--- src/rtl/mst_fifo_ctl_if.sv ---
// rtl/mst_fifo_ctl_if.sv - FT60x master FIFO pad-side and stream-side signal bundle
interface mst_fifo_ctl_if #(
    parameter int DW  = 16,
    parameter int BEW = DW / 8
);
    logic           txe_n;
    logic           rxf_n;
    logic [DW-1:0]  idata;
    logic [BEW-1:0] ibe;
    logic [DW-1:0]  odata;
    logic [BEW-1:0] obe;
    logic           dt_oe_n;
    logic           be_oe_n;
    logic           wr_n;
    logic           rd_n;
    logic           oe_n;
    logic           tx_vld;
    logic           tx_rdy;
    logic [DW-1:0]  tx_dat;
    logic [BEW-1:0] tx_be;
    logic           rx_vld;
    logic [DW-1:0]  rx_dat;
    logic [BEW-1:0] rx_be;
    logic           rx_afull;
    logic [31:0]    wr_cnt;
    logic [31:0]    rd_cnt;

    modport master (
        input  txe_n, rxf_n, idata, ibe, tx_vld, tx_dat, tx_be, rx_afull,
        output odata, obe, dt_oe_n, be_oe_n, wr_n, rd_n, oe_n,
               tx_rdy, rx_vld, rx_dat, rx_be, wr_cnt, rd_cnt
    );

    modport slave (
        output txe_n, rxf_n, idata, ibe, tx_vld, tx_dat, tx_be, rx_afull,
        input  odata, obe, dt_oe_n, be_oe_n, wr_n, rd_n, oe_n,
               tx_rdy, rx_vld, rx_dat, rx_be, wr_cnt, rd_cnt
    );
endinterface

--- src/rtl/mst_fifo_ctl.sv ---
// rtl/mst_fifo_ctl.sv - FT60x master FIFO bus controller with fair R/W arbitration
// Transfer counters are built only when MST_FIFO_CNT_EN is defined.
module mst_fifo_ctl #(
    parameter int DW       = 16,
    parameter int BEW      = DW / 8,
    parameter int MAXBURST = 256
) (
    input  logic           clk,
    input  logic           rst,
    mst_fifo_ctl_if.master bus
);
    localparam int             BCW   = $clog2(MAXBURST + 1);
    localparam logic [BCW-1:0] MAXB  = BCW'(MAXBURST);
    localparam logic [BCW-1:0] LASTB = BCW'(MAXBURST - 1);

    typedef enum logic [2:0] {IDLE, WR, RD_TA, RD, GAP} state_t;

    state_t         state, state_nxt;
    logic [BCW-1:0] bcnt;
    logic           last_rd, cur_rd, cur_rd_nxt;
    logic           rd_req, wr_req, wr_go, rd_go;
    logic           wr_xfer, rd_cap;

    logic           wr_n, rd_n, oe_n, dt_oe_n, be_oe_n, tx_rdy;
    logic [DW-1:0]  odata;
    logic [BEW-1:0] obe;
    logic           rx_vld;
    logic [DW-1:0]  rx_dat;
    logic [BEW-1:0] rx_be;

    assign rd_req = !bus.rxf_n && !bus.rx_afull;
    assign wr_req = !bus.txe_n && bus.tx_vld;
    assign wr_go  = wr_req && (bcnt < MAXB);
    assign rd_go  = rd_req && (bcnt < MAXB);

    always_ff @(posedge clk) begin
        if (rst) begin
            state <= IDLE;
        end else begin
            state <= state_nxt;
        end
    end

    always_comb begin
        state_nxt  = state;
        cur_rd_nxt = cur_rd;
        wr_n       = 1'b1;
        rd_n       = 1'b1;
        oe_n       = 1'b1;
        dt_oe_n    = 1'b1;
        be_oe_n    = 1'b1;
        odata      = '0;
        obe        = '0;
        tx_rdy     = 1'b0;
        wr_xfer    = 1'b0;
        rd_cap     = 1'b0;
        case (state)
            IDLE: begin
                // On a conflict the direction not served last wins.
                if (rd_req && (!wr_req || !last_rd)) begin
                    state_nxt  = RD_TA;
                    cur_rd_nxt = 1'b1;
                end else if (wr_req) begin
                    state_nxt  = WR;
                    cur_rd_nxt = 1'b0;
                end
            end
            WR: begin
                dt_oe_n = 1'b0;
                be_oe_n = 1'b0;
                odata   = bus.tx_dat;
                obe     = bus.tx_be;
                wr_n    = !wr_go;
                tx_rdy  = wr_go;
                wr_xfer = wr_go;
                if (!wr_go || bcnt == LASTB) state_nxt = GAP;
            end
            RD_TA: begin
                // Pads already released; the device gets one cycle to drive before rd_n.
                oe_n      = 1'b0;
                state_nxt = RD;
            end
            RD: begin
                oe_n   = 1'b0;
                rd_n   = !rd_go;
                rd_cap = rd_go;
                if (!rd_go || bcnt == LASTB) state_nxt = GAP;
            end
            GAP:     state_nxt = IDLE;
            default: state_nxt = IDLE;
        endcase
    end

    always_ff @(posedge clk) begin
        if (rst) begin
            bcnt    <= '0;
            last_rd <= 1'b0;
            cur_rd  <= 1'b0;
            rx_vld  <= 1'b0;
            rx_dat  <= '0;
            rx_be   <= '0;
        end else begin
            cur_rd <= cur_rd_nxt;
            if (state == GAP) begin
                bcnt    <= '0;
                last_rd <= cur_rd;
            end else if (wr_xfer || rd_cap) begin
                bcnt <= bcnt + BCW'(1);
            end
            rx_vld <= rd_cap;
            if (rd_cap) begin
                rx_dat <= bus.idata;
                rx_be  <= bus.ibe;
            end
        end
    end

`ifdef MST_FIFO_CNT_EN
    logic [31:0] wr_cnt_q, rd_cnt_q;

    always_ff @(posedge clk) begin
        if (rst) begin
            wr_cnt_q <= '0;
            rd_cnt_q <= '0;
        end else begin
            if (wr_xfer) wr_cnt_q <= wr_cnt_q + 32'd1;
            if (rd_cap)  rd_cnt_q <= rd_cnt_q + 32'd1;
        end
    end

    assign bus.wr_cnt = wr_cnt_q;
    assign bus.rd_cnt = rd_cnt_q;
`else
    assign bus.wr_cnt = '0;
    assign bus.rd_cnt = '0;
`endif

    assign bus.wr_n    = wr_n;
    assign bus.rd_n    = rd_n;
    assign bus.oe_n    = oe_n;
    assign bus.dt_oe_n = dt_oe_n;
    assign bus.be_oe_n = be_oe_n;
    assign bus.odata   = odata;
    assign bus.obe     = obe;
    assign bus.tx_rdy  = tx_rdy;
    assign bus.rx_vld  = rx_vld;
    assign bus.rx_dat  = rx_dat;
    assign bus.rx_be   = rx_be;
endmodule

--- src/flat_wrapper.sv ---
// flat-port wrapper written by rule: the top's interface ports become plain ports
module mst_fifo_ctl_flat 
#(
    parameter int DW       = 16,
    parameter int BEW      = DW / 8,
    parameter int MAXBURST = 256
)
  (clk, rst, bus_txe_n, bus_rxf_n, bus_idata, bus_ibe, bus_tx_vld, bus_tx_dat, bus_tx_be, bus_rx_afull, bus_odata, bus_obe, bus_dt_oe_n, bus_be_oe_n, bus_wr_n, bus_rd_n, bus_oe_n, bus_tx_rdy, bus_rx_vld, bus_rx_dat, bus_rx_be, bus_wr_cnt, bus_rd_cnt);
  mst_fifo_ctl_if #(.DW(DW), .BEW(BEW)) bus_i ();
  input  logic clk;
  input  logic rst;
  input wire logic [$bits(bus_i.txe_n)-1:0] bus_txe_n;
  input wire logic [$bits(bus_i.rxf_n)-1:0] bus_rxf_n;
  input wire logic [$bits(bus_i.idata)-1:0] bus_idata;
  input wire logic [$bits(bus_i.ibe)-1:0] bus_ibe;
  input wire logic [$bits(bus_i.tx_vld)-1:0] bus_tx_vld;
  input wire logic [$bits(bus_i.tx_dat)-1:0] bus_tx_dat;
  input wire logic [$bits(bus_i.tx_be)-1:0] bus_tx_be;
  input wire logic [$bits(bus_i.rx_afull)-1:0] bus_rx_afull;
  output wire logic [$bits(bus_i.odata)-1:0] bus_odata;
  output wire logic [$bits(bus_i.obe)-1:0] bus_obe;
  output wire logic [$bits(bus_i.dt_oe_n)-1:0] bus_dt_oe_n;
  output wire logic [$bits(bus_i.be_oe_n)-1:0] bus_be_oe_n;
  output wire logic [$bits(bus_i.wr_n)-1:0] bus_wr_n;
  output wire logic [$bits(bus_i.rd_n)-1:0] bus_rd_n;
  output wire logic [$bits(bus_i.oe_n)-1:0] bus_oe_n;
  output wire logic [$bits(bus_i.tx_rdy)-1:0] bus_tx_rdy;
  output wire logic [$bits(bus_i.rx_vld)-1:0] bus_rx_vld;
  output wire logic [$bits(bus_i.rx_dat)-1:0] bus_rx_dat;
  output wire logic [$bits(bus_i.rx_be)-1:0] bus_rx_be;
  output wire logic [$bits(bus_i.wr_cnt)-1:0] bus_wr_cnt;
  output wire logic [$bits(bus_i.rd_cnt)-1:0] bus_rd_cnt;
  assign bus_i.txe_n = bus_txe_n;
  assign bus_i.rxf_n = bus_rxf_n;
  assign bus_i.idata = bus_idata;
  assign bus_i.ibe = bus_ibe;
  assign bus_i.tx_vld = bus_tx_vld;
  assign bus_i.tx_dat = bus_tx_dat;
  assign bus_i.tx_be = bus_tx_be;
  assign bus_i.rx_afull = bus_rx_afull;
  assign bus_odata = bus_i.odata;
  assign bus_obe = bus_i.obe;
  assign bus_dt_oe_n = bus_i.dt_oe_n;
  assign bus_be_oe_n = bus_i.be_oe_n;
  assign bus_wr_n = bus_i.wr_n;
  assign bus_rd_n = bus_i.rd_n;
  assign bus_oe_n = bus_i.oe_n;
  assign bus_tx_rdy = bus_i.tx_rdy;
  assign bus_rx_vld = bus_i.rx_vld;
  assign bus_rx_dat = bus_i.rx_dat;
  assign bus_rx_be = bus_i.rx_be;
  assign bus_wr_cnt = bus_i.wr_cnt;
  assign bus_rd_cnt = bus_i.rd_cnt;
  mst_fifo_ctl #(.DW(DW), .BEW(BEW), .MAXBURST(MAXBURST)) u_core (.clk(clk), .rst(rst), .bus(bus_i));
endmodule
--- config.mk ---
export PLATFORM = asap7
export DESIGN_NAME = mst_fifo_ctl_flat
export DESIGN_NICKNAME = d
export VERILOG_FILES = /design/src/rtl/mst_fifo_ctl_if.sv /design/src/rtl/mst_fifo_ctl.sv /design/src/flat_wrapper.sv
export SDC_FILE = /design/constraint.sdc
export NUM_CORES = 1
export LEC_CHECK = 0
export BUFFER_PORTS_ARGS = -buffer_cell BUFx2_ASAP7_75t_R
export CAP_MARGIN = 10
export CORE_ASPECT_RATIO = 1.25
export CORE_MARGIN = 1
export CORE_UTILIZATION = 44
export CORNER = TC
export DETAILED_ROUTE_END_ITERATION = 16
export PLACE_DENSITY = 0.82
export RECOVER_POWER = 25
export SYNTH_ARGS = -nofsm -noshare
export SYNTH_HDL_FRONTEND = slang
export SYNTH_SLANG_ARGS = --single-unit
--- constraint.sdc ---
# times in ps, capacitances in fF
create_clock -name clk -period 310 [get_ports clk]
set_input_delay 15.5 -clock clk [delete_from_list [all_inputs] [get_ports clk]]
set_output_delay 15.5 -clock clk [all_outputs]
set_load 0.5 [all_outputs]
==> flow_summary.json <==
{
  "status": "finished clean",
  "drv_cap": 0,
  "cts_tree": "done",
  "endpoint_kind": "output pin",
  "wirelength_um": 621,
  "syn_to_final_growth_pct": 26.05,
  "rr_worst_depth": 5,
  "rows": 33,
  "max_stage_delay_ps": 75,
  "finClkSkew_ps": 4.413,
  "fin_util": 0.5666,
  "slew_headroom": 0.6022,
  "grt_start_max_net_pins": 24,
  "cts_made_buffers": 5,
  "layout.nets": 407,
  "layout_setup_ws_ps": 14.19,
  "min_period_over_period": 0.9542,
  "cp.arrival_ps": 280,
  "fp.dieW_um": 9.232,
  "crit_path_top_delay_cell": "DFFHQNx1",
  "cp_max_fo": 19,
  "slew_viol_final": 0,
  "multiInputGateArea_um2": 11.91,
  "setup-tns-final_ps": 0,
  "routed-wl-m4_um": 85,
  "tightest_slew_ps": 127.3,
  "critical_path.top_delay_family": "simple AND/OR/NAND/NOR gates",
  "track_usage": 0.07296,
  "clk_pin_slew_ps": 30,
  "required_ps": 295,
  "drc": 0,
  "synth-seq-cells": 33,
  "layout-drive-gt1-share": 0.4754,
  "ys_warn_count": 1,
  "synth_largest_area_cell": "DFFHQNx1",
  "grt_pass1_wl_um": 988,
  "dr.pass1.iters": 2,
  "start_kind": "register",
  "min_to": "u_core.last_rd",
  "rrSetupSlack_ps": 47,
  "htree_num_levels": 2,
  "placed_area_um2": 34.10,
  "cts_buffer_depth": 2,
  "ios": 149,
  "holdPathStages": 4,
  "min-delay-start": "rst",
  "ys_types": 25,
  "ys_seq_area_frac": 0.3345,
  "avgRoutedWirePerCell_um": 1.438,
  "place_ws_ps": 52.51,
  "leakagePower_nw": 33.20,
  "regArea_um2": 9.623,
  "holdCritPathClass": "in2reg",
  "netlist_area_um2": 28.77,
  "synth_top_area_share": 0.3345,
  "dp_hpwl_um": 506.3,
  "p_per_area_nw_per_um2": 7374,
  "path_class": "reg2out",
  "overflow": 0,
  "finalSetupViolCount": 0,
  "via_per_inst": 5.299,
  "hold_violations": 0,
  "core-area_um2": 63.99,
  "num-fill-cells": 352,
  "synthesis.instances": 265,
  "wl_m3_um": 264,
  "m2_length_um": 226,
  "critPathBufInv": 2,
  "die_h_um": 11.04,
  "place.gp.congestion": 0.4830,
  "period_minus_slack_ps": 295.8,
  "insertion_delay_ps": 51,
  "grt_pass1_vias": 2284,
  "port_buffers": 84,
  "finalInstanceArea_um2": 36.26,
  "path_cells": "INVx1, AND3x1, AND2x2, BUFx2",
  "ant_nets": 0,
  "max_freq_ghz": 3.381,
  "cts_root_buffer": "BUFx2",
  "dr.first_iter.drc_count": 27,
  "r2r-start": "u_core.bcnt[3]",
  "syn_avg_cell_area_um2": 0.1086,
  "start_util": 0.4495,
  "clkSinkCount": 33,
  "yosys-top-cells-area": "DFFHQNx1 (33%), BUFx2 (19%), OA211x2 (8.5%), AO21x1 (7.3%), AND2x2 (7.0%)",
  "num_vias": 2289,
  "die_area_um2": 101.9,
  "reg2reg_to": "u_core.state[0]",
  "peakVddDrop_mv": 2.164,
  "diodes": 0,
  "rsz0062_at_grt": "false"
}
## metrics by stage
step	instances	power, mW	hold WS (ps)
2_1_floorplan	328	0.1925	10.21
3_3_place_gp	403	0.1981	35.55
3_5_place_dp	403	0.1985	35.51
4_1_cts	432	0.2682	3.026
5_1_grt	432	0.2759	4.946
6_report	432	0.2674	3.637
## worst reg2reg max path, stage delays in order (launching register included)
cell and delay [ps]:
DFFHQNx1 70, OR5x1 57, OR2x2 27, OA211x2 41, AO21x1 27, OA211x2 38
## cell usage after synthesis
master    number
DFFHQNx1      33
OR3x1          7
OA211x2       21
NAND2x1        6
AND3x1        10
AO21x1        24
INVx1         34
TIELOx1        1
OR5x1          1
OAI21x1        3
AND2x2        23
INVx2          1
NOR3x1         2
BUFx3          2
OR4x1          1
NOR2x1         4
BUFx2         75
OR3x2          1
AND3x4         1
OR2x2          2
OA21x2         6
AND3x2         1
AO211x2        1
AOI21x1        3
XNOR2x2        2
## placed cells by master (no fill, tap or decap)
master	n
AO211x2	1
AO21x1	24
NOR3x1	2
NOR2x1	4
NAND2x1	6
INVx3	1
OA211x2	21
AOI21x1	3
AND3x1	10
OR5x1	1
OR3x2	1
TIELOx1	64
INVx2	1
AND3x2	1
OR4x1	1
BUFx2	111
BUFx4f	1
OR2x2	2
OAI21x1	3
BUFx3	2
XNOR2x2	2
AND2x2	23
DFFHQNx1	33
AND3x4	1
OR3x1	7
OA21x2	6
INVx1	34
## layer usage
layer,share of wire,global-route usage
M2,0.36,0.1558
M3,0.43,0.1320
M4,0.14,0.03837
M5,0.071,0.03405
M6,0,0
M7,0,0
## registers in the layout, indices dropped and copies added (netlist names)
name               flops
u_core.bus.rx_be       2
u_core.last_rd         1
u_core.bus.rx_dat     16
u_core.state           3
u_core.bus.rx_vld      1
u_core.bcnt            9
u_core.cur_rd          1
## cell type report
class | count | share of cell area
clock buffers | 7 | 0.01528
tie cells | 64 | 0.07720
repair buffers | 107 | 0.2159
well taps | 66 | 0.05308
flip-flops and latches | 33 | 0.2654
multi-input cells | 119 | 0.3285
inverters | 35 | 0.04262
clock inverters | 1 | 0.002010
## report_power, final
part,switching (mW),internal (mW)
registers,0.00296,0.130
logic,0.0306,0.0343
clock network,0.0428,0.0268
total,0.0764,0.191
## worst max path at each step
stage | endpoint | depth (start not counted) | from | slack, ps
2_1_floorplan | u_core.state[0] | 5 | u_core.bcnt[3] | 64
3_3_place_gp | u_core.bcnt[2] | 5 | u_core.state[0] | 56
3_5_place_dp | u_core.bcnt[2] | 5 | u_core.state[0] | 53
4_1_cts | bus_odata[1] | 4 | u_core.state[0] | 13
5_1_grt | bus_odata[1] | 4 | u_core.state[0] | 0.6
6_report | bus_odata[1] | 4 | u_core.state[0] | 14
## repair_timing
action / in CTS / in global routing
endpoints found under the hold margin: 22 / 0
endpoints found under the setup margin: 0 / 0
hold buffers: 21 / 0
gates resized for setup: 0 / 0
setup buffers: 0 / 0
## logic make-up after synthesis
| group | synth area share |
|---|---|
| and+or+nand+nor | 0.1911 |
| other | 0.001521 |
| buffers and inverters | 0.2499 |
| AOI/OAI and AO/OA | 0.2119 |
| xor gates and xnor gates | 0.01115 |
| DFF | 0.3345 |
(Power assumes the default switching activity.)
